This run uses the ASAP7 PDK with modified .lib files. The gates' delay, capacitance and power values were changed, so the results differ from those of the original ASAP7. The other PDK files (.lef, .gds, wire RC) are unchanged.

### src/rtl/ifetch_pkg.sv
// Shared types and constants for the instruction fetch stage.
// Optional feature macro used by instr_fetch: IFETCH_MISALIGN_TRAP_EN.
package ifetch_pkg;

   localparam int unsigned INSTR_BYTES = 4;
   localparam logic [31:0] NOP_INSTR   = 32'h0000_0013;

   typedef struct packed {
      logic [31:0] pc;
      logic [31:0] instr;
   } fetch_entry_t;

endpackage

### src/rtl/fetch_fifo.sv
// Synchronous {pc, instr} buffer with flush; the head output holds the last
// presented entry while empty so decode never sees a combinational glitch.
module fetch_fifo
   import ifetch_pkg::*;
#(
   parameter  int unsigned DEPTH = 2,
   localparam int unsigned AW    = (DEPTH > 1) ? $clog2(DEPTH) : 1,
   localparam int unsigned CW    = $clog2(DEPTH + 1)
) (
   input  logic         clk,
   input  logic         reset,
   input  logic         push,
   input  fetch_entry_t push_data,
   input  logic         pop,
   input  logic         flush,
   output fetch_entry_t head,
   output logic [CW-1:0] count,
   output logic         full,
   output logic         empty
);

   fetch_entry_t   mem_q [DEPTH];
   fetch_entry_t   mem_d [DEPTH];
   logic [AW-1:0]  wr_ptr_q, wr_ptr_d;
   logic [AW-1:0]  rd_ptr_q, rd_ptr_d;
   logic [CW-1:0]  count_q, count_d;
   fetch_entry_t   hold_q, hold_d;
   logic           push_eff;
   logic           pop_eff;

   assign empty = (count_q == '0);
   assign full  = (count_q == CW'(DEPTH));
   assign count = count_q;
   assign head  = empty ? hold_q : mem_q[rd_ptr_q];

   always_comb begin
      mem_d    = mem_q;
      wr_ptr_d = wr_ptr_q;
      rd_ptr_d = rd_ptr_q;
      count_d  = count_q;
      hold_d   = head;
      pop_eff  = pop && !empty;
      push_eff = push && (!full || pop_eff);

      // Flush wins over a same-cycle push or pop: both belong to the old stream.
      if (flush) begin
         wr_ptr_d = '0;
         rd_ptr_d = '0;
         count_d  = '0;
      end else begin
         if (push_eff) begin
            mem_d[wr_ptr_q] = push_data;
            wr_ptr_d        = wr_ptr_q + AW'(1);
         end
         if (pop_eff) begin
            rd_ptr_d = rd_ptr_q + AW'(1);
         end
         case ({push_eff, pop_eff})
            2'b10:   count_d = count_q + CW'(1);
            2'b01:   count_d = count_q - CW'(1);
            default: count_d = count_q;
         endcase
      end
   end

   always_ff @(posedge clk) begin
      if (reset) begin
         for (int i = 0; i < int'(DEPTH); i++) begin
            mem_q[i] <= '0;
         end
         wr_ptr_q <= '0;
         rd_ptr_q <= '0;
         count_q  <= '0;
         hold_q   <= '0;
      end else begin
         mem_q    <= mem_d;
         wr_ptr_q <= wr_ptr_d;
         rd_ptr_q <= rd_ptr_d;
         count_q  <= count_d;
         hold_q   <= hold_d;
      end
   end

endmodule

### src/rtl/instr_fetch.sv
// Fetch stage: owns the PC, issues fixed-latency IMEM reads and buffers them.
// Define IFETCH_MISALIGN_TRAP_EN to trap (halt) on misaligned redirect targets.
module instr_fetch
   import ifetch_pkg::*;
#(
   parameter logic [31:0] RESET_PC   = 32'h0000_0000,
   parameter int unsigned FIFO_DEPTH = 2
) (
   input  logic        clk,
   input  logic        reset,
   output logic        IMemReq,
   output logic [31:0] IMemAddr,
   input  logic [31:0] IMemRdata,
   output logic        InstrValid,
   output logic [31:0] InstrOut,
   output logic [31:0] PcOut,
   input  logic        DecReady,
`ifdef IFETCH_MISALIGN_TRAP_EN
   output logic        FetchMisalign,
`endif
   input  logic        Redirect,
   input  logic [31:0] RedirectPc
);

   localparam int unsigned CW = $clog2(FIFO_DEPTH + 1);

   logic [31:0]   pc_q, pc_d;
   logic          inflight_q, inflight_d;
   logic [31:0]   inflight_pc_q, inflight_pc_d;
   logic          drop_q, drop_d;
   logic [31:0]   redirect_target;
   logic          halt;
   logic          issue;
   logic          pop;
   logic          push;
   logic [CW:0]   occupancy;
   fetch_entry_t  push_entry;
   fetch_entry_t  head;
   logic [CW-1:0] fifo_count;
   logic          fifo_full;
   logic          fifo_empty;

`ifdef IFETCH_MISALIGN_TRAP_EN
   logic misalign_q, misalign_d;

   assign redirect_target = RedirectPc;
   assign halt            = misalign_q;
   assign FetchMisalign   = misalign_q;

   always_comb begin
      misalign_d = misalign_q;
      if (Redirect) begin
         misalign_d = |RedirectPc[1:0];
      end
   end

   always_ff @(posedge clk) begin
      if (reset) misalign_q <= 1'b0;
      else       misalign_q <= misalign_d;
   end
`else
   assign redirect_target = RedirectPc & ~32'h0000_0003;
   assign halt            = 1'b0;
`endif

   assign InstrValid = !fifo_empty;
   assign InstrOut   = head.instr;
   assign PcOut      = head.pc;
   assign pop        = InstrValid && DecReady;

   // Entries already committed (buffered + in flight) minus the one leaving now.
   assign occupancy = {1'b0, fifo_count} + {{CW{1'b0}}, inflight_q};
   assign issue     = !reset && !Redirect && !halt &&
                      ((occupancy - {{CW{1'b0}}, pop}) < (CW+1)'(FIFO_DEPTH));
   assign IMemReq   = issue;
   assign IMemAddr  = issue ? pc_q : 32'h0;

   assign push       = inflight_q && !drop_q;
   assign push_entry = '{pc: inflight_pc_q, instr: IMemRdata};

   always_comb begin
      pc_d          = pc_q;
      inflight_d    = issue;
      inflight_pc_d = inflight_pc_q;
      drop_d        = 1'b0;
      if (issue) begin
         pc_d          = pc_q + 32'(INSTR_BYTES);
         inflight_pc_d = pc_q;
      end
      if (Redirect) begin
         pc_d   = redirect_target;
         drop_d = inflight_q;
      end
   end

   always_ff @(posedge clk) begin
      if (reset) begin
         pc_q          <= RESET_PC;
         inflight_q    <= 1'b0;
         inflight_pc_q <= 32'h0;
         drop_q        <= 1'b0;
      end else begin
         pc_q          <= pc_d;
         inflight_q    <= inflight_d;
         inflight_pc_q <= inflight_pc_d;
         drop_q        <= drop_d;
      end
   end

   fetch_fifo #(.DEPTH(FIFO_DEPTH)) u_fifo (
      .clk       (clk),
      .reset     (reset),
      .push      (push),
      .push_data (push_entry),
      .pop       (pop),
      .flush     (Redirect),
      .head      (head),
      .count     (fifo_count),
      .full      (fifo_full),
      .empty     (fifo_empty)
   );

   // Occupancy is bounded by the issue rule, so full is informational here.
   logic unused_full;
   assign unused_full = fifo_full;

endmodule

### config.mk
export PLATFORM = asap7
export DESIGN_NAME = instr_fetch
export DESIGN_NICKNAME = d
export VERILOG_FILES = /design/src/rtl/ifetch_pkg.sv /design/src/rtl/fetch_fifo.sv /design/src/rtl/instr_fetch.sv
export SDC_FILE = /design/constraint.sdc
export NUM_CORES = 1
export LEC_CHECK = 0
export ABC_AREA = 1
export BUFFER_PORTS_ARGS = -buffer_cell BUFx2_ASAP7_75t_R
export CAP_MARGIN = 20
export CORE_MARGIN = 1
export CORE_UTILIZATION = 35
export CORNER = TC
export DETAILED_ROUTE_END_ITERATION = 12
export PLACE_DENSITY = 0.59
export SLEW_MARGIN = 20
export SYNTH_ARGS = -nofsm -noshare
export SYNTH_HDL_FRONTEND = slang
export SYNTH_SLANG_ARGS = --single-unit
export TC_NLDM_LIB_FILES = /design/modified/asap7sc7p5t_AO_RVT_TT_nldm_211120.lib /design/modified/asap7sc7p5t_INVBUF_RVT_TT_nldm_220122.lib /design/modified/asap7sc7p5t_OA_RVT_TT_nldm_211120.lib /design/modified/asap7sc7p5t_SIMPLE_RVT_TT_nldm_211120.lib /design/modified/asap7sc7p5t_SEQ_RVT_TT_nldm_220123.lib
### constraint.sdc
# times in ps, capacitances in fF
create_clock -name clk -period 270 [get_ports clk]
set_clock_uncertainty 5 [all_clocks]
set_input_delay 67.5 -clock clk [delete_from_list [all_inputs] [get_ports clk]]
set_output_delay 67.5 -clock clk [all_outputs]
set_load 1 [all_outputs]
### asap7_excerpts/config.mk
# From asap7/config.mk (excerpt)
# The design's config.mk overrides what is set with ?=.
export DONT_USE_CELLS          = *x1p*_ASAP7* *xp*_ASAP7*
export DONT_USE_CELLS          += SDF* ICG*
export IO_PLACER_H             ?= M4
export IO_PLACER_V             ?= M5
export PLACE_DENSITY ?= 0.60
export MIN_ROUTING_LAYER       ?= M2
export MIN_CLK_ROUTING_LAYER   ?= M4
export MAX_ROUTING_LAYER       ?= M7
### asap7_excerpts/tech.lef
# From asap7/lef/asap7_tech_1x_201209.lef (excerpt)
LAYER M1
  TYPE ROUTING ;
  DIRECTION VERTICAL ;
  PITCH 0.036 ;
  WIDTH 0.018 ;
END M1
LAYER M2
  TYPE ROUTING ;
  DIRECTION HORIZONTAL ;
  WIDTH 0.018 ;
  PITCH 0.045 0.036 ;
END M2
LAYER M3
  TYPE ROUTING ;
  DIRECTION VERTICAL ;
  PITCH 0.036 ;
  WIDTH 0.018 ;
END M3
LAYER M4
  TYPE ROUTING ;
  DIRECTION HORIZONTAL ;
  PITCH 0.048 ;
  WIDTH 0.024 ;
END M4
LAYER M5
  TYPE ROUTING ;
  DIRECTION VERTICAL ;
  PITCH 0.048 ;
  WIDTH 0.024 ;
END M5
LAYER M6
  TYPE ROUTING ;
  DIRECTION HORIZONTAL ;
  PITCH 0.064 ;
  WIDTH 0.032 ;
END M6
LAYER M7
  TYPE ROUTING ;
  DIRECTION VERTICAL ;
  PITCH 0.064 ;
  WIDTH 0.032 ;
  TYPE ROUTING ;
  DIRECTION VERTICAL ;
END M7
# From asap7/lef/asap7sc7p5t_28_R_1x_220121a.lef (excerpt)
SITE asap7sc7p5t
  CLASS CORE ;
  SIZE 0.054 BY 0.270 ;
END asap7sc7p5t
### asap7_excerpts/setRC.tcl
# From asap7/setRC.tcl (excerpt)
# Resistance in kohm and capacitance in fF, per um of wire. Final timing uses extracted values instead.
set_layer_rc -layer M2 -resistance 4.62311E-02 -capacitance 1.84542E-01
set_layer_rc -layer M3 -resistance 3.63251E-02 -capacitance 1.53955E-01
set_layer_rc -layer M4 -resistance 2.03083E-02 -capacitance 1.89434E-01
set_layer_rc -layer M5 -resistance 1.93005E-02 -capacitance 1.71593E-01
set_layer_rc -layer M6 -resistance 1.18619E-02 -capacitance 1.76146E-01
set_layer_rc -layer M7 -resistance 1.25311E-02 -capacitance 1.47030E-01
set_wire_rc -signal -resistance 3.23151E-02 -capacitance 1.73323E-01
set_wire_rc -clock -resistance 5.13971E-02 -capacitance 1.44549E-01
### asap7_excerpts/modified/cells.lib
/* Modified .lib (not the original ASAP7 values) */
/* Excerpt of the modified library that the flow read. Cells: for some kinds of gate, the type with
   the most total area after synthesis of run 1. Some cells of the worst setup path after layout of
   run 1 are included. Some of that path's arcs have their delay table, with only the index points
   near the path's slews and loads. The other tables are samples, cut to their first index points.
   Units and nominal conditions, the same in each file, are given once. Everything else is left out.
   */
/* /design/modified/asap7sc7p5t_AO_RVT_TT_nldm_211120.lib (modified) */
library (asap7sc7p5t_AO_RVT_TT_nldm_211120) {
  delay_model : table_lookup;
  capacitive_load_unit (1,ff);
  leakage_power_unit : "1pW";
  time_unit : "1ps";
  voltage_unit : "1V";
  input_threshold_pct_fall : 50;
  input_threshold_pct_rise : 50;
  nom_voltage : 0.7;
  output_threshold_pct_fall : 50;
  output_threshold_pct_rise : 50;
  slew_lower_threshold_pct_fall : 10;
  slew_lower_threshold_pct_rise : 10;
  slew_upper_threshold_pct_fall : 90;
  slew_upper_threshold_pct_rise : 90;
  lu_table_template (delay_template_7x7_x1) {
    variable_1 : input_net_transition;
    variable_2 : total_output_net_capacitance;
  }
  power_lut_template (power_template_7x7_x1) {
    variable_1 : input_transition_time;
    variable_2 : total_output_net_capacitance;
  }
  cell (AOI211x1_ASAP7_75t_R) {
    area : 0.17496;
    leakage_power () {
      value : 152.777;
    }
    pin (Y) {
      direction : output;
      function : "(!A1 * !B * !C) + (!A2 * !B * !C)";
      internal_power () {
        related_pin : "C";
        when : "(!A1 * !A2 * !B)";
        rise_power (power_template_7x7_x1) {
          index_1 ("5, 10");
          index_2 ("0.72, 1.44");
          values ( \
            "0.332316, 0.336677", \
            "0.324188, 0.328397" \
          );
        }
      }
    }
    pin (A1) {
      direction : input;
      capacitance : 0.665295;
    }
    pin (A2) {
      direction : input;
      capacitance : 0.733097;
    }
    pin (B) {
      direction : input;
      capacitance : 0.713344;
    }
    pin (C) {
      direction : input;
      capacitance : 0.780994;
    }
  }
  cell (AOI21x1_ASAP7_75t_R) {
    area : 0.11664;
    pin (Y) {
      direction : output;
      function : "(!A1 * !B) + (!A2 * !B)";
      timing () {
        related_pin : "A1";
        timing_sense : negative_unate;
        timing_type : combinational;
        cell_fall (delay_template_7x7_x1) {
          index_1 ("10, 20");
          index_2 ("1.44, 2.88");
          values ( \
            "8.99306, 12.2103", \
            "11.4548, 14.7999" \
          );
        }
      }
    }
    pin (A1) {
      direction : input;
      capacitance : 0.901141;
    }
    pin (A2) {
      direction : input;
      capacitance : 0.780264;
    }
    pin (B) {
      direction : input;
      capacitance : 0.91884;
    }
  }
}
/* /design/modified/asap7sc7p5t_INVBUF_RVT_TT_nldm_220122.lib (modified) */
library (asap7sc7p5t_INVBUF_RVT_TT_nldm_211120) {
  lu_table_template (delay_template_7x7_x1) {
    variable_1 : input_net_transition;
    variable_2 : total_output_net_capacitance;
  }
  cell (BUFx2_ASAP7_75t_R) {
    area : 0.0729;
    leakage_power () {
      value : 148.704;
    }
    pin (Y) {
      direction : output;
      function : "A";
    }
    pin (A) {
      direction : input;
      capacitance : 0.390024;
    }
  }
  cell (BUFx3_ASAP7_75t_R) {
    area : 0.08748;
    pin (Y) {
      direction : output;
      function : "A";
      timing () {
        related_pin : "A";
        timing_sense : positive_unate;
        timing_type : combinational;
        cell_fall (delay_template_7x7_x1) {
          index_1 ("5, 10, 20, 40");
          index_2 ("1.44, 2.88, 5.76");
          values ( \
            "13.6444, 15.4707, 18.5528", \
            "15.033, 16.8644, 19.9454", \
            "18.0585, 19.8738, 22.9377", \
            "23.1475, 25.0572, 28.2227" \
          );
        }
      }
    }
    pin (A) {
      direction : input;
      capacitance : 0.459601;
    }
  }
  cell (INVx1_ASAP7_75t_R) {
    area : 0.04374;
    leakage_power () {
      value : 47.5777;
    }
    pin (Y) {
      direction : output;
      function : "!A";
      timing () {
        related_pin : "A";
        timing_sense : negative_unate;
        timing_type : combinational;
        cell_rise (delay_template_7x7_x1) {
          index_1 ("5, 10");
          index_2 ("0.72, 1.44");
          values ( \
            "5.73293, 8.16824", \
            "7.22047, 9.6412" \
          );
        }
      }
    }
    pin (A) {
      direction : input;
      capacitance : 0.52074;
    }
  }
}
/* /design/modified/asap7sc7p5t_OA_RVT_TT_nldm_211120.lib (modified) */
library (asap7sc7p5t_OA_RVT_TT_nldm_211120) {
  lu_table_template (delay_template_7x7_x1) {
    variable_1 : input_net_transition;
    variable_2 : total_output_net_capacitance;
  }
  cell (OA21x2_ASAP7_75t_R) {
    area : 0.10206;
    leakage_power () {
      value : 248.951;
    }
    pin (Y) {
      direction : output;
      function : "(A1 * B) + (A2 * B)";
      timing () {
        related_pin : "A1";
        timing_sense : positive_unate;
        timing_type : combinational;
        cell_rise (delay_template_7x7_x1) {
          index_1 ("5, 10, 20");
          index_2 ("1.44, 2.88, 5.76");
          values ( \
            "27.7661, 32.6208, 41.0469", \
            "29.7681, 34.6195, 43.0352", \
            "34.1257, 38.9034, 47.3339" \
          );
        }
      }
    }
    pin (A1) {
      direction : input;
      capacitance : 0.499216;
    }
    pin (A2) {
      direction : input;
      capacitance : 0.526402;
    }
    pin (B) {
      direction : input;
      capacitance : 0.515389;
    }
  }
}
/* /design/modified/asap7sc7p5t_SIMPLE_RVT_TT_nldm_211120.lib (modified) */
library (asap7sc7p5t_SIMPLE_RVT_TT_nldm_211120) {
  lu_table_template (delay_template_7x7_x1) {
    variable_1 : input_net_transition;
    variable_2 : total_output_net_capacitance;
  }
  power_lut_template (power_template_7x7_x1) {
    variable_1 : input_transition_time;
    variable_2 : total_output_net_capacitance;
  }
  cell (AND2x2_ASAP7_75t_R) {
    area : 0.08748;
    leakage_power () {
      value : 226.177;
    }
    pin (Y) {
      direction : output;
      function : "(A * B)";
      timing () {
        related_pin : "A";
        timing_sense : positive_unate;
        timing_type : combinational;
        cell_rise (delay_template_7x7_x1) {
          index_1 ("5, 10, 20");
          index_2 ("1.44, 2.88, 5.76");
          values ( \
            "15.5011, 18.3594, 23.3256", \
            "16.4673, 19.3171, 24.3024", \
            "18.3089, 21.1538, 26.1263" \
          );
        }
      }
    }
    pin (A) {
      direction : input;
      capacitance : 0.478493;
    }
    pin (B) {
      direction : input;
      capacitance : 0.521059;
    }
  }
  cell (NAND2x1_ASAP7_75t_R) {
    area : 0.08748;
    leakage_power () {
      value : 80.2872;
    }
    pin (Y) {
      direction : output;
      function : "(!A) + (!B)";
    }
    pin (A) {
      direction : input;
      capacitance : 0.950576;
    }
    pin (B) {
      direction : input;
      capacitance : 0.950718;
    }
  }
  cell (NAND2x2_ASAP7_75t_R) {
    area : 0.1458;
    pin (Y) {
      direction : output;
      function : "(!A) + (!B)";
      timing () {
        related_pin : "A";
        timing_sense : negative_unate;
        timing_type : combinational;
        cell_rise (delay_template_7x7_x1) {
          index_1 ("10, 20, 40");
          index_2 ("1.44, 2.88");
          values ( \
            "10.8014, 13.4966", \
            "14.0815, 16.821", \
            "19.0714, 22.7551" \
          );
        }
      }
    }
    pin (A) {
      direction : input;
      capacitance : 1.84517;
    }
    pin (B) {
      direction : input;
      capacitance : 1.95794;
    }
  }
  cell (NOR2x1_ASAP7_75t_R) {
    area : 0.08748;
    leakage_power () {
      value : 82.0628;
    }
    pin (Y) {
      direction : output;
      function : "(!A * !B)";
      internal_power () {
        related_pin : "B";
        rise_power (power_template_7x7_x1) {
          index_1 ("5, 10, 20");
          index_2 ("0.72, 1.44, 2.88");
          values ( \
            "0.424231, 0.432545, 0.438519", \
            "0.410781, 0.423574, 0.427123", \
            "0.401546, 0.408363, 0.415937" \
          );
        }
      }
    }
    pin (A) {
      direction : input;
      capacitance : 0.86117;
    }
    pin (B) {
      direction : input;
      capacitance : 0.874775;
    }
  }
  cell (NOR2x2_ASAP7_75t_R) {
    area : 0.1458;
    pin (Y) {
      direction : output;
      function : "(!A * !B)";
      timing () {
        related_pin : "B";
        timing_sense : negative_unate;
        timing_type : combinational;
        cell_fall (delay_template_7x7_x1) {
          index_1 ("5, 10, 20, 40");
          index_2 ("1.44, 2.88, 5.76");
          values ( \
            "5.83546, 7.71286, 11.4166", \
            "7.06403, 8.95479, 12.7053", \
            "9.08893, 11.5076, 15.4128", \
            "11.8719, 15.201, 20.284" \
          );
        }
      }
    }
    pin (A) {
      direction : input;
      capacitance : 1.66048;
    }
    pin (B) {
      direction : input;
      capacitance : 1.76371;
    }
  }
  cell (OR2x2_ASAP7_75t_R) {
    area : 0.08748;
    leakage_power () {
      value : 276.342;
    }
    pin (Y) {
      direction : output;
      function : "(A) + (B)";
      timing () {
        related_pin : "A";
        timing_sense : positive_unate;
        timing_type : combinational;
        cell_rise (delay_template_7x7_x1) {
          index_1 ("5, 10");
          index_2 ("1.44, 2.88, 5.76");
          values ( \
            "13.27, 15.6897, 20.0182", \
            "14.5353, 16.9664, 21.2969" \
          );
        }
      }
    }
    pin (A) {
      direction : input;
      capacitance : 0.486448;
    }
    pin (B) {
      direction : input;
      capacitance : 0.499933;
    }
  }
  cell (TIELOx1_ASAP7_75t_R) {
    area : 0.04374;
    leakage_power () {
      value : 2.53305;
    }
    pin (L) {
      direction : output;
      function : "0";
    }
  }
  cell (XOR2x2_ASAP7_75t_R) {
    area : 0.16038;
    leakage_power () {
      value : 351.764;
    }
    pin (Y) {
      direction : output;
      function : "(A * !B) + (!A * B)";
      timing () {
        related_pin : "A";
        timing_sense : positive_unate;
        timing_type : combinational;
        when : "!B";
        cell_rise (delay_template_7x7_x1) {
          index_1 ("5, 10, 20");
          index_2 ("1.44, 2.88, 5.76");
          values ( \
            "21.5015, 25.1481, 31.3977", \
            "22.6275, 26.2716, 32.5211", \
            "24.7153, 28.3424, 34.5701" \
          );
        }
      }
    }
    pin (A) {
      direction : input;
      capacitance : 0.607752;
    }
    pin (B) {
      direction : input;
      capacitance : 0.64154;
    }
  }
}
/* /design/modified/asap7sc7p5t_SEQ_RVT_TT_nldm_220123.lib (modified) */
library (asap7sc7p5t_SEQ_RVT_TT_nldm_220123) {
  lu_table_template (delay_template_7x7) {
    variable_1 : input_net_transition;
    variable_2 : total_output_net_capacitance;
  }
  power_lut_template (passive_power_template_7x1) {
    variable_1 : input_transition_time;
  }
  cell (DFFHQNx1_ASAP7_75t_R) {
    area : 0.2916;
    leakage_power () {
      value : 218.25;
    }
    pin (QN) {
      direction : output;
      function : "IQN";
      timing () {
        related_pin : "CLK";
        timing_sense : non_unate;
        timing_type : rising_edge;
        cell_fall (delay_template_7x7) {
          index_1 ("5, 10");
          index_2 ("0.72, 1.44");
          values ( \
            "49.4822, 55.1857", \
            "51.3775, 57.0795" \
          );
        }
      }
    }
    pin (CLK) {
      direction : input;
      capacitance : 0.32282;
      internal_power () {
        when : "(!D * !QN)";
        fall_power (passive_power_template_7x1) {
          index_1 ("5, 10");
          values ( \
            "1.03291, 1.02673" \
          );
        }
      }
    }
    pin (D) {
      direction : input;
      capacitance : 0.379999;
    }
    ff (IQN,IQNN) {
      clocked_on : "CLK";
      next_state : "!D";
    }
  }
}
The following results are with the modified .lib, not the original.
Word-level counts from Yosys, hierarchy flattened
Index checks and enable logic that the tools add are counted.

Bits in registers: 262. Logic and storage cells: 61. Output and inout bits: 98.

Equality and inequality tests: 3. Magnitude comparators: 4. Add/subtract/negate cells: 7. Bitwise logic cells: 3. Reduce and logical (&&, ||, !) cells: 19. Multiplexer cells: 11.

Operator list (number): $mux W64 (5); $bwmux W128 (1); $mux W32 (3); $demux W64 S1 (1); $add A32 B3 Y32 const B (1); $logic_and A1 B1 Y1 (7); $logic_not A1 Y1 (5); $eq A2 B2 Y1 const B (2); $ge A2 B2 Y1 const B (2); $not A1 Y2 (2); $pmux W2 S2 (1); $reduce_bool A2 Y1 (2); $reduce_or A2 Y1 (2); $add A2 B1 Y3 (1); $lt A3 B2 Y1 const B (1); $sub A3 B1 Y3 (1); $add A1 B1 Y1 const B (2); $add A2 B1 Y2 const B (1); $eq A2 B1 Y1 const B (1); $logic_not A2 Y1 (1); $lt A2 B1 Y1 const B (1); $reduce_and A2 Y1 (1); $sub A2 B1 Y2 const B (1); $logic_or A1 B1 Y1 (1); $not A1 Y1 (1).

Logic depth before layout (Yosys ltp)
Gate-level depths: netlist of run 1.

Word-level depth: 8. Gate-level depth with buffers: 11. Gate-level depth less buffers: 9.

Hierarchy
A second synthesis of run 1 with hierarchy kept.

Cells, all modules: 1513. Area total of the unflattened synthesis: 217.913 um2.

Modules (own cells, without submodules): fetch_fifo (cells each 980, sequential area each 57.154 um2, area each 155.496 um2, instances 1); instr_fetch (cells each 533, sequential area each 18.079 um2, area each 62.417 um2, instances 1).

Worst setup path after synthesis of run 1
No wires, ideal clock.

Kind: in2out. Start: in Redirect. End: out IMemAddr[30]. Path buffers: 2. Cell stages on the path: 9. Slack: -18.5 ps. Data arrival time: 216.0 ps. Required time: 197.5 ps. Path through: BUFx3 -> INVx2 -> NAND2x2 -> AOI21x1 -> NAND2x2 -> INVx4 -> BUFx3 -> NAND2x1 -> INVx1.

Word-level cells in the longest chain between the ends: 4.

RTL lines: start: declaration (line instr_fetch.sv:21) `input logic Redirect,`; $logic_not A1 Y1 (line instr_fetch.sv:73) `assign issue = !reset && !Redirect && !halt &&`; $logic_and A1 B1 Y1 (2 in series) (line instr_fetch.sv:73); $mux W32 (line instr_fetch.sv:76) `assign IMemAddr = issue ? pc_q : 32'h0;`; end: declaration (line instr_fetch.sv:12) `output logic [31:0] IMemAddr,`.

No other way between the ends.

Worst setup path after layout of run 1
Start: reg u_fifo.count_q[0], in the netlist u_fifo.count[0]. End: out IMemAddr[6].

Word-level cells in the longest chain between the ends: 7.

RTL lines: start: declaration (line fetch_fifo.sv:26) `logic [CW-1:0] count_q, count_d;`; start signal: assignment (line fetch_fifo.sv:79) `count_q <= count_d;`; parallel branches: the longest is 3 deep, another holds $add A2 B1 Y3; $sub A3 B1 Y3 (*) (line instr_fetch.sv:74) `((occupancy - {{CW{1'b0}}, pop}) < (CW+1)'(FIFO_DEPTH));`; $lt A3 B2 Y1 (*) (line instr_fetch.sv:74); $logic_and A1 B1 Y1 (*) (line instr_fetch.sv:73); $mux W32 (*) (line instr_fetch.sv:76).

Mark *: on every way between the ends.

The excerpt's cells in the synthesized netlist of run 1
Instances and area: DFFHQNx1 (number 254, area 74.066 um2); AOI211x1 (number 135, area 23.620 um2); NOR2x1 (number 227, area 19.858 um2); OA21x2 (number 85, area 8.675 um2); AND2x2 (number 80, area 6.998 um2); AOI21x1 (number 53, area 6.182 um2); BUFx2 (number 77, area 5.613 um2); OR2x2 (number 63, area 5.511 um2); INVx1 (number 100, area 4.374 um2); NAND2x1 (number 43, area 3.762 um2); NOR2x2 (number 17, area 2.479 um2); XOR2x2 (number 8, area 1.283 um2); BUFx3 (number 10, area 0.875 um2); NAND2x2 (number 4, area 0.583 um2); TIELOx1 (number 1, area 0.044 um2); other types (16) (number 151, area 20.310 um2); all cells (number 1308, area 184.233 um2).

Worst setup path after layout of run 1, arc by arc
With extracted wires. A load is pins plus wire; the timer also models wire resistance, so a delay can differ from the table's value at that load.

Kind: reg2out. Clock arrival at the launching flip-flop: 63.9 ps.

Arcs: DFFHQNx1 (timing arc CLK -> QN, edge in and out rise -> fall, wire delay to the input 0.0 ps, input transition 9.9 ps, fanout 2, load capacitance 1.25 fF, arc delay 55.5 ps); BUFx3 (timing arc A -> Y, edge in and out fall -> fall, wire delay to the input 0.1 ps, input transition 25.3 ps, fanout 3, load capacitance 3.36 fF, arc delay 21.6 ps); NOR2x2 (timing arc A -> Y, edge in and out fall -> rise, wire delay to the input 0.4 ps, input transition 10.7 ps, fanout 2, load capacitance 1.47 fF, arc delay 8.6 ps); AOI21x1 (timing arc A1 -> Y, edge in and out rise -> fall, wire delay to the input 0.2 ps, input transition 10.2 ps, fanout 2, load capacitance 2.56 fF, arc delay 11.4 ps); NAND2x2 (timing arc A -> Y, edge in and out fall -> rise, wire delay to the input 0.3 ps, input transition 17.3 ps, fanout 2, load capacitance 2.01 fF, arc delay 14.2 ps); BUFx6f (timing arc A -> Y, edge in and out rise -> rise, wire delay to the input 0.2 ps, input transition 15.3 ps, fanout 4, load capacitance 7.87 fF, arc delay 17.1 ps); BUFx12f (timing arc A -> Y, edge in and out rise -> rise, wire delay to the input 2.3 ps, input transition 15.8 ps, fanout 6, load capacitance 11.28 fF, arc delay 16.6 ps); NOR2x2 (timing arc B -> Y, edge in and out rise -> fall, wire delay to the input 1.8 ps, input transition 13.3 ps, fanout 2, load capacitance 2.01 fF, arc delay 8.5 ps); BUFx3 (timing arc A -> Y, edge in and out fall -> fall, wire delay to the input 0.2 ps, input transition 18.9 ps, fanout 1, load capacitance 1.14 fF, arc delay 17.3 ps).

Data arrival time: 240.2 ps. Required time: 197.5 ps. Slack: -42.7 ps.

The following results are with the modified .lib, not the original.
==> reports/metrics.cfg, run 1 <==
[timing]
setup_tns_ps=-3608
slew_viol_final=0
setup_viol=95
min_period_over_period_pct=116
maxSlewHeadroom_pct=43.2
fin_ws_ps=-42.7
worst_pin_slew_ps=182
rsz0062_at_grt=yes
hold_viol_final=0
fmax_ghz=3.20
period_needed_ps=313

[route]
routed-via-count=12000
drc=0
wl_mm=4.09
drt_iter0_markers=164
drtAntennaViolNets=0
vias_per_cell=6.94
routedWlPerCell_um=2.36
dr.pass1.iters=4

[floorplan]
die_x_um=24.9
ioPinCount=166
start_util_pct=35.5
rows=84
core_um2=519
dieArea_um2=622
die_h_um=24.9

[global_route]
gr-usage-all-layers_pct=7.82
gr-total-overflow=0
grt_pass1_vias=11400
grt_pass1_wl_mm=6.24
grt_max_degree=96

[logic_synthesis]
syn_area_per_cell_um2=0.141
synthTopCellsByArea=DFFHQNx1, AOI211x1, NOR2x1, AOI22x1, OA21x2
yosys.cell_types.count=31
syn_area_um2=184
yosys_warnings=1
yosysMostFrequentCell=DFFHQNx1
async_flop_share_pct=0
seq_area_frac_synth_pct=40.2
ys.flop_type=DFFHQNx1
netlist.area_leader.share_pct=40.2
synth-seq-cells=254
ys_top_cells_by_count=DFFHQNx1, NOR2x1, AOI211x1
yosys.area.top_type=DFFHQNx1
synth_cells=1308

[power_and_ir_drop]
pwr-share-comb_pct=12.1
pwr-share-seq_pct=61.3
pwr-share-clk_pct=26.6
p_int_uw=3030
powerDensity_nw_per_um2=15900
switchingPower_uw=523
max-vdd-ir-drop_mv=5.52
sw_frac_of_total_pct=14.7
p_leak_uw=0.268

[worst_setup_path]
crit_path_end=IMemAddr[6]
r2r-start=u_fifo.count[0]$_SDFFE_PP0P_
crit_path_start=u_fifo.count[0]$_SDFFE_PP0P_
startpoint_type=flop
reg2regPathDepth=12
cp.arrival_ps=240
reg2reg_to=u_fifo.mem_q[20]$_SDFFE_PP0P_
cp-end-kind=output pin
crit_fanout=6
ff2ff_setup_slack_ps=2
crit_type=reg2out
critPathRequiredTime_ps=198

[placement]
gp_congestion=0.551
place_ws_ps=-5.15
io_buffers=161
dp.cells=1649
dp.final_hpwl_mm=2.83

[flow_run]
cap_violations=0

[clocking]
cts.sink_count=254
cts-root-buf=BUFx8
clkSlewWorstSetupHoldPaths_ps=11
cts_buffers=18
cts_buffer_depth=3
cts_tree=built
cts_max_level=1
clock_latency_ps=65

[final_layout]
final_nets=1623
stdcell_count=1734
drive_gt1_share_pct=41.9
syn_to_final_growth_pct=21.2
diodes=0

[worst_hold_path]
min_path_type=in2reg

[status]
run_status=finished, violations left
violations=negative setup slack

[cells by family after synthesis]
group                  after synthesis  share of synthesized area (%)
AO/OA/AOI/OAI                      363                           28.0
XOR/XNOR                             8                          0.696
buffers and inverters              211                           7.64
flip-flops                         254                           40.2
other                                1                         0.0237
AND/OR/NAND/NOR                    471                           23.5
[sequential cells by signal (all words and copies together) (netlist names)]
name / cells
drop_q: 1
u_fifo.wr_ptr_q: 1
u_fifo.hold_q: 64
u_fifo.mem_q: 124
u_fifo.count: 2
inflight_pc_q: 30
u_fifo.rd_ptr_q: 1
pc_q: 30
inflight_q: 1
[worst min-delay path by stage]
stage	startpoint	depth (start not counted)	slack (ps)	endpoint
final	RedirectPc[15]	3	10	pc_q[15]$_SDFFE_PP0P_
after global routing	RedirectPc[14]	3	6	pc_q[14]$_SDFFE_PP0P_
after CTS	IMemRdata[1]	3	7	u_fifo.mem_q[1]$_SDFFE_PP0P_
after detailed placement	u_fifo.mem_q[24]$_SDFFE_PP0P_	1	49	u_fifo.mem_q[24]$_SDFFE_PP0P_
after global placement	inflight_pc_q[22]$_SDFFE_PP0P_	1	47	inflight_pc_q[22]$_SDFFE_PP0P_
after floorplan	inflight_pc_q[22]$_SDFFE_PP0P_	1	44	inflight_pc_q[22]$_SDFFE_PP0P_
[metal layers]
metal | GRT usage [%] | share of wire (%) | up-vias | routed length, um
M6 | 0 | 0 | 2 | 0
M1 | - | - | 4837 | -
M3 | 15.3 | 47 | 415 | 1910
M2 | 19.4 | 44 | 6687 | 1810
M5 | 1.51 | 2.8 | 2 | 115
M7 | 0 | 0 | - | 0
M4 | 1.91 | 6.2 | 96 | 255
[cell type report]
class | count | area, um2
Clock buffer | 24 | 6.82
Clock inverter | 7 | 0.437
Fill cell | 2444 | 296
Inverter | 103 | 4.90
Multi-Input combinational cell | 842 | 97.2
Sequential cell | 254 | 74.1
Tap cell | 168 | 4.90
Tie cell | 2 | 0.0875
Timing Repair Buffer | 333 | 34.7
Timing Repair inverter | 1 | 0.102
[per-stage QoR]
stage	hold WS, ps	cell area, um2	utilization [%]	power (uW)
2_1_floorplan	44.4	185	-	2510
3_3_place_gp	47.3	204	39.3	2610
3_5_place_dp	49.0	204	39.3	2610
4_1_cts	7.36	218	42.0	3560
6_report	10.0	223	43.0	3550
5_1_grt	5.58	223	43.0	3620
[worst max-delay path, cell delays in order (launching register included)]
cell and delay (ps):
DFFHQNx1 56, BUFx3 22, NOR2x2 9, AOI21x1 11, NAND2x2 14, BUFx6f 17
BUFx12f 17, NOR2x2 8, BUFx3 17
[power groups by stage]
stage	Sequential (uW)	Combinational, uW	Clock [uW]
5_1_grt	2170	449	994
2_1_floorplan	2210	298	0
3_5_place_dp	2220	390	0
3_3_place_gp	2220	388	0
6_report	2180	428	946
4_1_cts	2180	420	961
[cell usage in the layout (no fill, tap or decap), types with 2 or more instances in the layout]
cell,Yosys,layout
DFFHQNx1,254,253
NOR2x1,227,215
BUFx3,10,184
AOI211x1,135,135
INVx1,100,91
OA21x2,85,85
AOI22x1,84,84
AND2x2,80,80
BUFx2,77,71
OR2x2,63,63
AOI21x1,53,53
BUFx6f,14,48
NAND2x1,43,37
NOR2x2,17,29
BUFx12f,1,20
BUFx16f,0,18
AND3x1,13,13
INVx2,1,12
NAND2x2,4,10
OR3x1,10,10
XOR2x2,8,8
BUFx4f,2,7
NAND3x1,7,6
BUFx8,0,6
INVx3,1,4
AO21x1,4,4
NOR3x1,3,3
AO31x2,2,2
INVx5,0,2
OR4x1,2,2
AND4x1,2,2
TIELOx1,1,2
BUFx4,0,2
[timing repair]
action | CTS | global route
endpoints found under the setup margin | 94 | 145
cloned | 3 | 3
pin swaps | 6 | 7
setup buffers | 22 | 26
hold buffers | 0 | 0
resized for setup | 122 | 71
No activity file was read; power rests on OpenSTA's default activity.
==> run 2: changes to the inputs <==
--- a/config.mk
+++ b/config.mk
@@ -9,10 +9,10 @@
 export BUFFER_PORTS_ARGS = -buffer_cell BUFx2_ASAP7_75t_R
 export CAP_MARGIN = 20
 export CORE_MARGIN = 1
-export CORE_UTILIZATION = 35
+export CORE_UTILIZATION = 25
 export CORNER = TC
 export DETAILED_ROUTE_END_ITERATION = 12
-export PLACE_DENSITY = 0.59
+export PLACE_DENSITY = 0.47
 export SLEW_MARGIN = 20
 export SYNTH_ARGS = -nofsm -noshare
 export SYNTH_HDL_FRONTEND = slang
The following results are with the modified .lib, not the original.
==> run 2 against run 1 <==
  * The flow still finishes with violations (negative setup slack)
  * Sequential share of layout area is 0.68 points lower
  * Hold slack got worse by 0.38 ps
  * Wire length rose by 11%
  * Cell count increased by 6.4%
  * Clock-buffer cell count is 3 higher
  * Via count is 0.44% higher
  * Global-route usage fell by 1.5 points
  * Largest power group unchanged
==> reports/metrics.cfg, run 2 (synthesized netlist as in run 1, its figures left out) <==
[timing]
maxSlewHeadroom_pct=36.7  ; was 43.2%
fin_ws_ps=-54.0  ; was -42.7 ps
hold_viol_final=0  ; unchanged
rsz0062_at_grt=yes  ; unchanged
period_needed_ps=324  ; was 313 ps
setup_viol=94  ; was 95
fmax_ghz=3.09  ; was 3.20 GHz
min_period_over_period_pct=120  ; was 116%
slew_viol_final=0  ; unchanged
worst_pin_slew_ps=202  ; was 182 ps

[worst_hold_path]
min_path_type=in2reg  ; unchanged
holdPathEnd=pc_q[20]$_SDFFE_PP0P_  ; was pc_q[15]$_SDFFE_PP0P_
holdPathStages=3  ; unchanged
min_from=RedirectPc[20]  ; was RedirectPc[15]

[status]
run_status=finished, violations left  ; unchanged
violations=negative setup slack  ; unchanged

[global_route]
grt_max_degree=58  ; was 96
grt_pass1_wl_mm=6.86  ; was 6.24 mm
gr-usage-all-layers_pct=6.35  ; was 7.82%
gr-total-overflow=0  ; unchanged
grt_pass1_vias=11800  ; was 11400

[route]
drt_iter0_markers=149  ; was 164
route.m3.wl_mm=2.20  ; was 1.91 mm
vias_per_cell=6.55  ; was 6.94
wl_m2_mm=1.94  ; was 1.81 mm
drc=0  ; unchanged
maxUsedRoutingLayer=M5
routed-via-count=12100  ; was 12000
routedWlPerCell_um=2.45  ; was 2.36 um
drtAntennaViolNets=0  ; unchanged
wl_m4_um=277  ; was 255 um
wl_mm=4.53  ; was 4.09 mm
dr.pass1.iters=2  ; was 4

[power_and_ir_drop]
pwr-share-clk_pct=27.3  ; was 26.6%
pwr-share-comb_pct=12.6  ; was 12.1%
sw_frac_of_total_pct=15.0  ; was 14.7%
max-vdd-ir-drop_mv=8.90  ; was 5.52 mV
pwr-share-seq_pct=60.2  ; was 61.3%
p_leak_uw=0.271  ; was 0.268 uW
powerDensity_nw_per_um2=15900  ; about the same
p_int_uw=3070  ; was 3030 uW
switchingPower_uw=545  ; was 523 uW

[worst_setup_path]
ff2ff_setup_slack_ps=12  ; was 2 ps
r2r-start=u_fifo.count[0]$_SDFFE_PP0P_  ; unchanged
reg2regPathDepth=12  ; unchanged
crit_fanout=22  ; was 6
critPathRequiredTime_ps=198  ; about the same
cp-end-kind=output pin  ; unchanged
reg2reg_to=pc_q[24]$_SDFFE_PP0P_  ; was u_fifo.mem_q[20]$_SDFFE_PP0P_
crit_type=reg2out  ; unchanged
worst_path_max_delay_cell=DFFHQNx2  ; was DFFHQNx1
path_cells=BUFx6f > BUFx12f > OA21x2 > AOI22x1 > BUFx3  ; was BUFx3 > NOR2x2 > AOI21x1 > NAND2x2 > BUFx6f > BUFx12f > NOR2x2 > BUFx3
slowest_delay_ps=64  ; was 56 ps
startpoint_type=flop  ; unchanged
cp.arrival_ps=252  ; was 240 ps

[clocking]
cts_buffer_depth=3  ; unchanged
cts_max_level=1  ; unchanged
clock_latency_ps=66  ; was 65 ps
hold_buffers=0  ; unchanged
cts-root-buf=BUFx8  ; unchanged
clkSlewWorstSetupHoldPaths_ps=11  ; about the same
cts_tree=built  ; unchanged
cts_buffers=19  ; was 18
cts.sink_count=254  ; unchanged

[final_layout]
drive_gt1_share_pct=42.5  ; was 41.9%
final_cell_mix=DFFHQNx1, NOR2x1, BUFx3, AOI211x1, INVx1  ; unchanged
final_nets=1650  ; was 1623
top_regs=u_fifo.mem_q: 124 flops, u_fifo.hold_q: 64 flops  ; unchanged
stdcell_count=1845  ; was 1734
syn_to_final_growth_pct=23.7  ; was 21.2%
final_common_cell=DFFHQNx1  ; unchanged
largest_reg_flops=124  ; unchanged
fin_util_pct=31.1  ; was 43.0%
diodes=0  ; unchanged
design_area_um2=228  ; was 223 um2
top_register=u_fifo.mem_q  ; unchanged

[floorplan]
die_x_um=29.1  ; was 24.9 um
die_h_um=29.1  ; was 24.9 um
ioPinCount=166  ; unchanged
rows=100  ; was 84
start_util_pct=25.2  ; was 35.5%
dieArea_um2=849  ; was 622 um2
core_um2=732  ; was 519 um2

[placement]
dp.final_hpwl_mm=3.18  ; was 2.83 mm
place_ws_ps=-9.29  ; was -5.15 ps
dpl_cell_area_um2=209  ; was 204 um2
io_buffers=161  ; unchanged
gp_congestion=0.532  ; was 0.551
dp.cells=1763  ; was 1649

[flow_run]
cap_violations=0  ; unchanged

## run 2: changes by cell type in the layout (fill, tap and decap cells not counted), sizes merged
cell	before	now
BUF	357	386
INV	111	110
## run 2: final cells by class
class,count,area (um2)
sequential,254,74.1
clock buffer,27,7.14
clock inverter,6,0.467
tie,2,0.0875
inverter,103,4.87
tap,251,7.32
fill,3330,504
timing repair buffer,359,37.0
timing repair inverter,1,0.0729
multi-input combinational,842,97.0
## run 2: worst max-delay path by stage
stage | start | to | slack, ps | cells after the start
finish | u_fifo.rd_ptr_q$_SDFFE_PP0P_ | InstrOut[20] | -54 | 5
global route | u_fifo.count[0]$_SDFFE_PP0P_ | IMemAddr[23] | -68 | 8
CTS | u_fifo.count[0]$_SDFFE_PP0P_ | IMemAddr[23] | -56 | 8
floorplan | reset | IMemAddr[27] | -4 | 9
detailed placement | reset | IMemAddr[2] | -9 | 8
global placement | reset | IMemAddr[2] | -9 | 8
## run 2: power by group through the flow
stage | logic, uW | registers, uW | clock network [uW]
6_report | 455 | 2180 | 987
3_3_place_gp | 410 | 2220 | 0
2_1_floorplan | 298 | 2210 | 0
5_1_grt | 477 | 2180 | 1040
4_1_cts | 457 | 2180 | 1010
3_5_place_dp | 411 | 2220 | 0
## run 2: routing by layer
metal	vias to the layer above	GRT usage (%)
M3	409	12.9
M5	0	1.11
M1	4892	-
M4	109	1.90
M6	0	0
M2	6682	14.9
M7	-	0
## run 2: through the flow
step / setup TNS [ps] / power, uW / hold slack, ps
after floorplan: -14.0 / 2510 / 44.4
after global placement: -132 / 2630 / 48.8
after detailed placement: -140 / 2630 / 48.9
after CTS: -4649 / 3640 / 5.61
after global routing: -5552 / 3700 / 4.93
final: -4162 / 3620 / 9.66
## run 2: critical path, delay by kind of cell (launching register included)
family,cells,cell delay (ps)
AOI/OAI and AO/OA,2,52
DFF,1,64
buffers and inverters,3,58
## run 2: timing repair
item,4_1_cts,5_1_grt
gates resized for setup,179,10
setup buffers,29,16
gates cloned,8,1
pin swaps,10,6
setup endpoints to repair,94,100
==> run 3: changes to the inputs <==
--- a/config.mk
+++ b/config.mk
@@ -13,6 +13,7 @@
 export CORNER = TC
 export DETAILED_ROUTE_END_ITERATION = 12
 export PLACE_DENSITY = 0.47
+export SETUP_SLACK_MARGIN = 15.0
 export SLEW_MARGIN = 20
 export SYNTH_ARGS = -nofsm -noshare
 export SYNTH_HDL_FRONTEND = slang
The following results are with the modified .lib, not the original.
==> run 3 against run 2 <==
  * The run still ends with negative setup slack unresolved
  * Wire length grew 3.2%
  * Core utilization up 1.7 points
  * Clock power is essentially flat
  * Global-route usage shrank 0.076 points
  * Sequential share of layout area fell by 1.7 points
  * Cell count is 4.1% higher
  * Hold slack got worse by 0.74 ps
  * Total power grew 1.5%
  * Fmax is 0.47% higher
  * Critical endpoint is now InstrOut[29]
  * Largest power group unchanged
==> reports/metrics.cfg, run 3 (synthesized netlist as in run 1, its figures left out) <==
[final_layout]
regArea_um2=74.1  ; unchanged
multi_input_area_um2=98.9  ; was 97.0 um2
drive_gt1_share_pct=47.0  ; was 42.5%
design_area_um2=241  ; was 228 um2
syn_to_final_growth_pct=30.6  ; was 23.7%
largest_reg_flops=124  ; unchanged
top_regs=u_fifo.mem_q: 124 flops, u_fifo.hold_q: 64 flops  ; unchanged
final_nets=1724  ; was 1650
fill_cells=3351  ; was 3330
diodes=0  ; unchanged
final_cell_mix=DFFHQNx1, BUFx3, NOR2x1, AOI211x1, INVx1  ; was DFFHQNx1, NOR2x1, BUFx3, AOI211x1, INVx1
final_common_cell=DFFHQNx1  ; unchanged
top_register=u_fifo.mem_q  ; unchanged

[global_route]
grt_pass1_vias=11500  ; was 11800
gr-usage-all-layers_pct=6.28  ; was 6.35%
grt_pass1_wl_mm=6.79  ; was 6.86 mm
use_m4_pct=1.71  ; was 1.90%
grt_max_degree=87  ; was 58
top_usage_layer=M2  ; unchanged
use_m3_pct=12.6  ; was 12.9%
grtUsagem2_pct=15.0  ; was 14.9%
gr-total-overflow=0  ; unchanged

[floorplan]
core_um2=732  ; unchanged
rows=100  ; unchanged
ioPinCount=166  ; unchanged
die_x_um=29.1  ; unchanged
die_h_um=29.1  ; unchanged
start_util_pct=25.2  ; unchanged
dieArea_um2=849  ; unchanged

[placement]
place_ws_ps=-11.8  ; was -9.29 ps
io_buffers=161  ; unchanged
dp.final_hpwl_mm=3.11  ; was 3.18 mm
gp_congestion=0.529  ; was 0.532
dpl_cell_area_um2=210  ; was 209 um2

[timing]
slew_viol_final=0  ; unchanged
hold_ws_ps=8.92  ; was 9.66 ps
maxSlewHeadroom_pct=29.6  ; was 36.7%
setup_viol=186  ; was 94
hold_viol_final=0  ; unchanged
fin_ws_ps=-52.5  ; was -54.0 ps
period_needed_ps=323  ; was 324 ps
rsz0062_at_grt=yes  ; unchanged
worst_pin_slew_ps=225  ; was 202 ps
min_period_over_period_pct=119  ; was 120%
fmax_ghz=3.10  ; was 3.09 GHz

[worst_setup_path]
crit_fanout=25  ; was 22
slowest_delay_ps=66  ; was 64 ps
reg2reg_to=inflight_pc_q[23]$_SDFFE_PP0P_  ; was pc_q[24]$_SDFFE_PP0P_
worst-path-buf-inv=2  ; was 3
worst_path_max_delay_cell=DFFHQNx2  ; unchanged
crit_type=reg2out  ; unchanged
ff2ff_setup_slack_ps=-10  ; was 12 ps
cp-end-kind=output pin  ; unchanged
critPathRequiredTime_ps=198  ; about the same
path_cells=BUFx6f > OA21x2 > AOI22x1 > BUFx3  ; was BUFx6f > BUFx12f > OA21x2 > AOI22x1 > BUFx3
cp_top_family=flip-flops  ; unchanged
startpoint_type=flop  ; unchanged
crit_path_start=u_fifo.rd_ptr_q$_SDFFE_PP0P_  ; unchanged
r2r-start=u_fifo.count[1]$_SDFFE_PP0P_  ; was u_fifo.count[0]$_SDFFE_PP0P_
crit_path_end=InstrOut[29]  ; was InstrOut[20]
cp.arrival_ps=250  ; was 252 ps
reg2regPathDepth=13  ; was 12
cp.depth=4  ; was 5

[status]
violations=negative setup slack  ; unchanged
run_status=finished, violations left  ; unchanged

[clocking]
cts_tree=built  ; unchanged
cts_max_level=1  ; unchanged
clock_latency_ps=68  ; was 66 ps
cts_buffer_depth=3  ; unchanged
hold_buffers=0  ; unchanged
cts-root-buf=BUFx8  ; unchanged
cts.sink_count=254  ; unchanged
cts_buffers=20  ; was 19
clkSlewWorstSetupHoldPaths_ps=11  ; about the same

[power_and_ir_drop]
p_int_uw=3110  ; was 3070 uW
max-vdd-ir-drop_mv=8.10  ; was 8.90 mV
pwr-share-seq_pct=59.3  ; was 60.2%
pwr-share-comb_pct=13.3  ; was 12.6%
powerDensity_nw_per_um2=15300  ; was 15900 nW/um2
pwr-share-clk_pct=27.4  ; was 27.3%
switchingPower_uw=562  ; was 545 uW
sw_frac_of_total_pct=15.3  ; was 15.0%
p_leak_uw=0.300  ; was 0.271 uW

[route]
drtAntennaViolNets=0  ; unchanged
routed-via-count=12500  ; was 12100
routedWlPerCell_um=2.43  ; was 2.45 um
vias_per_cell=6.49  ; was 6.55
drc=0  ; unchanged
wl_mm=4.67  ; was 4.53 mm
dr.pass1.iters=4  ; was 2
drt_iter0_markers=101  ; was 149

[worst_hold_path]
min_path_type=in2reg  ; unchanged

[flow_run]
cap_violations=0  ; unchanged

run 3: cell count changes in the layout (fill, tap and decap cells not counted), moves of 2 or more:
cell     change
BUFx16f      +3
BUFx2       +11
BUFx12f     +19
INVx3        +3
NOR2x2      +33
NAND2x1      +2
BUFx4f       +9
BUFx4        +2
BUFx6f       +7
NOR2x1      -33
BUFx3       +24
INVx4        +2
BUFx8        -4
run 3: power groups by stage:
stage / Sequential, uW / Combinational (uW) / Clock, uW
6_report: 2180 / 488 / 1010
2_1_floorplan: 2210 / 298 / 0
5_1_grt: 2180 / 512 / 1060
4_1_cts: 2180 / 453 / 1020
3_3_place_gp: 2220 / 415 / 0
3_5_place_dp: 2220 / 416 / 0
run 3: how the worst min path moves through the flow:
stage                                               from                        endpoint  cells past startpoint
after floorplan           inflight_pc_q[22]$_SDFFE_PP0P_  inflight_pc_q[22]$_SDFFE_PP0P_                      1
after global placement     u_fifo.mem_q[14]$_SDFFE_PP0P_   u_fifo.mem_q[14]$_SDFFE_PP0P_                      1
after detailed placement    u_fifo.mem_q[9]$_SDFFE_PP0P_    u_fifo.mem_q[9]$_SDFFE_PP0P_                      1
after CTS                                   IMemRdata[8]   u_fifo.mem_q[72]$_SDFFE_PP0P_                      3
after global routing                       RedirectPc[8]            pc_q[8]$_SDFFE_PP0P_                      3
final                                     RedirectPc[17]           pc_q[17]$_SDFFE_PP0P_                      3
run 3: routing by layer:
metal	wire length [um]	vias up	part of all wire, %
M7	0	-	0
M1	-	5042	-
M6	0	0	0
M5	129	0	2.8
M4	254	113	5.4
M3	2250	396	48
M2	2040	6908	44
run 3: repair_timing:
item / CTS / global route
setup endpoints to repair: 96 / 209
gates cloned: 4 / 17
gates resized for setup: 139 / 132
pin swaps: 22 / 21
setup buffers: 26 / 73
run 3: cell type report:
cell class	count	area share, %
Inverter	103	2.04
Tie cell	2	0.0364
Multi-Input combinational cell	843	41.1
Clock buffer	26	2.98
Clock inverter	9	0.279
Timing Repair inverter	1	0.0303
Sequential cell	254	30.8
Timing Repair Buffer	431	19.7
Tap cell	251	3.04
run 3: stage by stage:
step	instances	util (%)	setup TNS, ps	total power (uW)
CTS	1829	30.8	-4788	3660
finish	1920	32.9	-4725	3670
detailed placement	1764	28.7	-208	2640
global placement	1764	28.7	-189	2640
global route	1920	32.9	-7487	3750
floorplan	1309	-	-13.6	2510
run 3: worst min-delay path, cell delays in order:
cell and delay (ps):
BUFx2 13, AOI22x1 7, AOI21x1 6
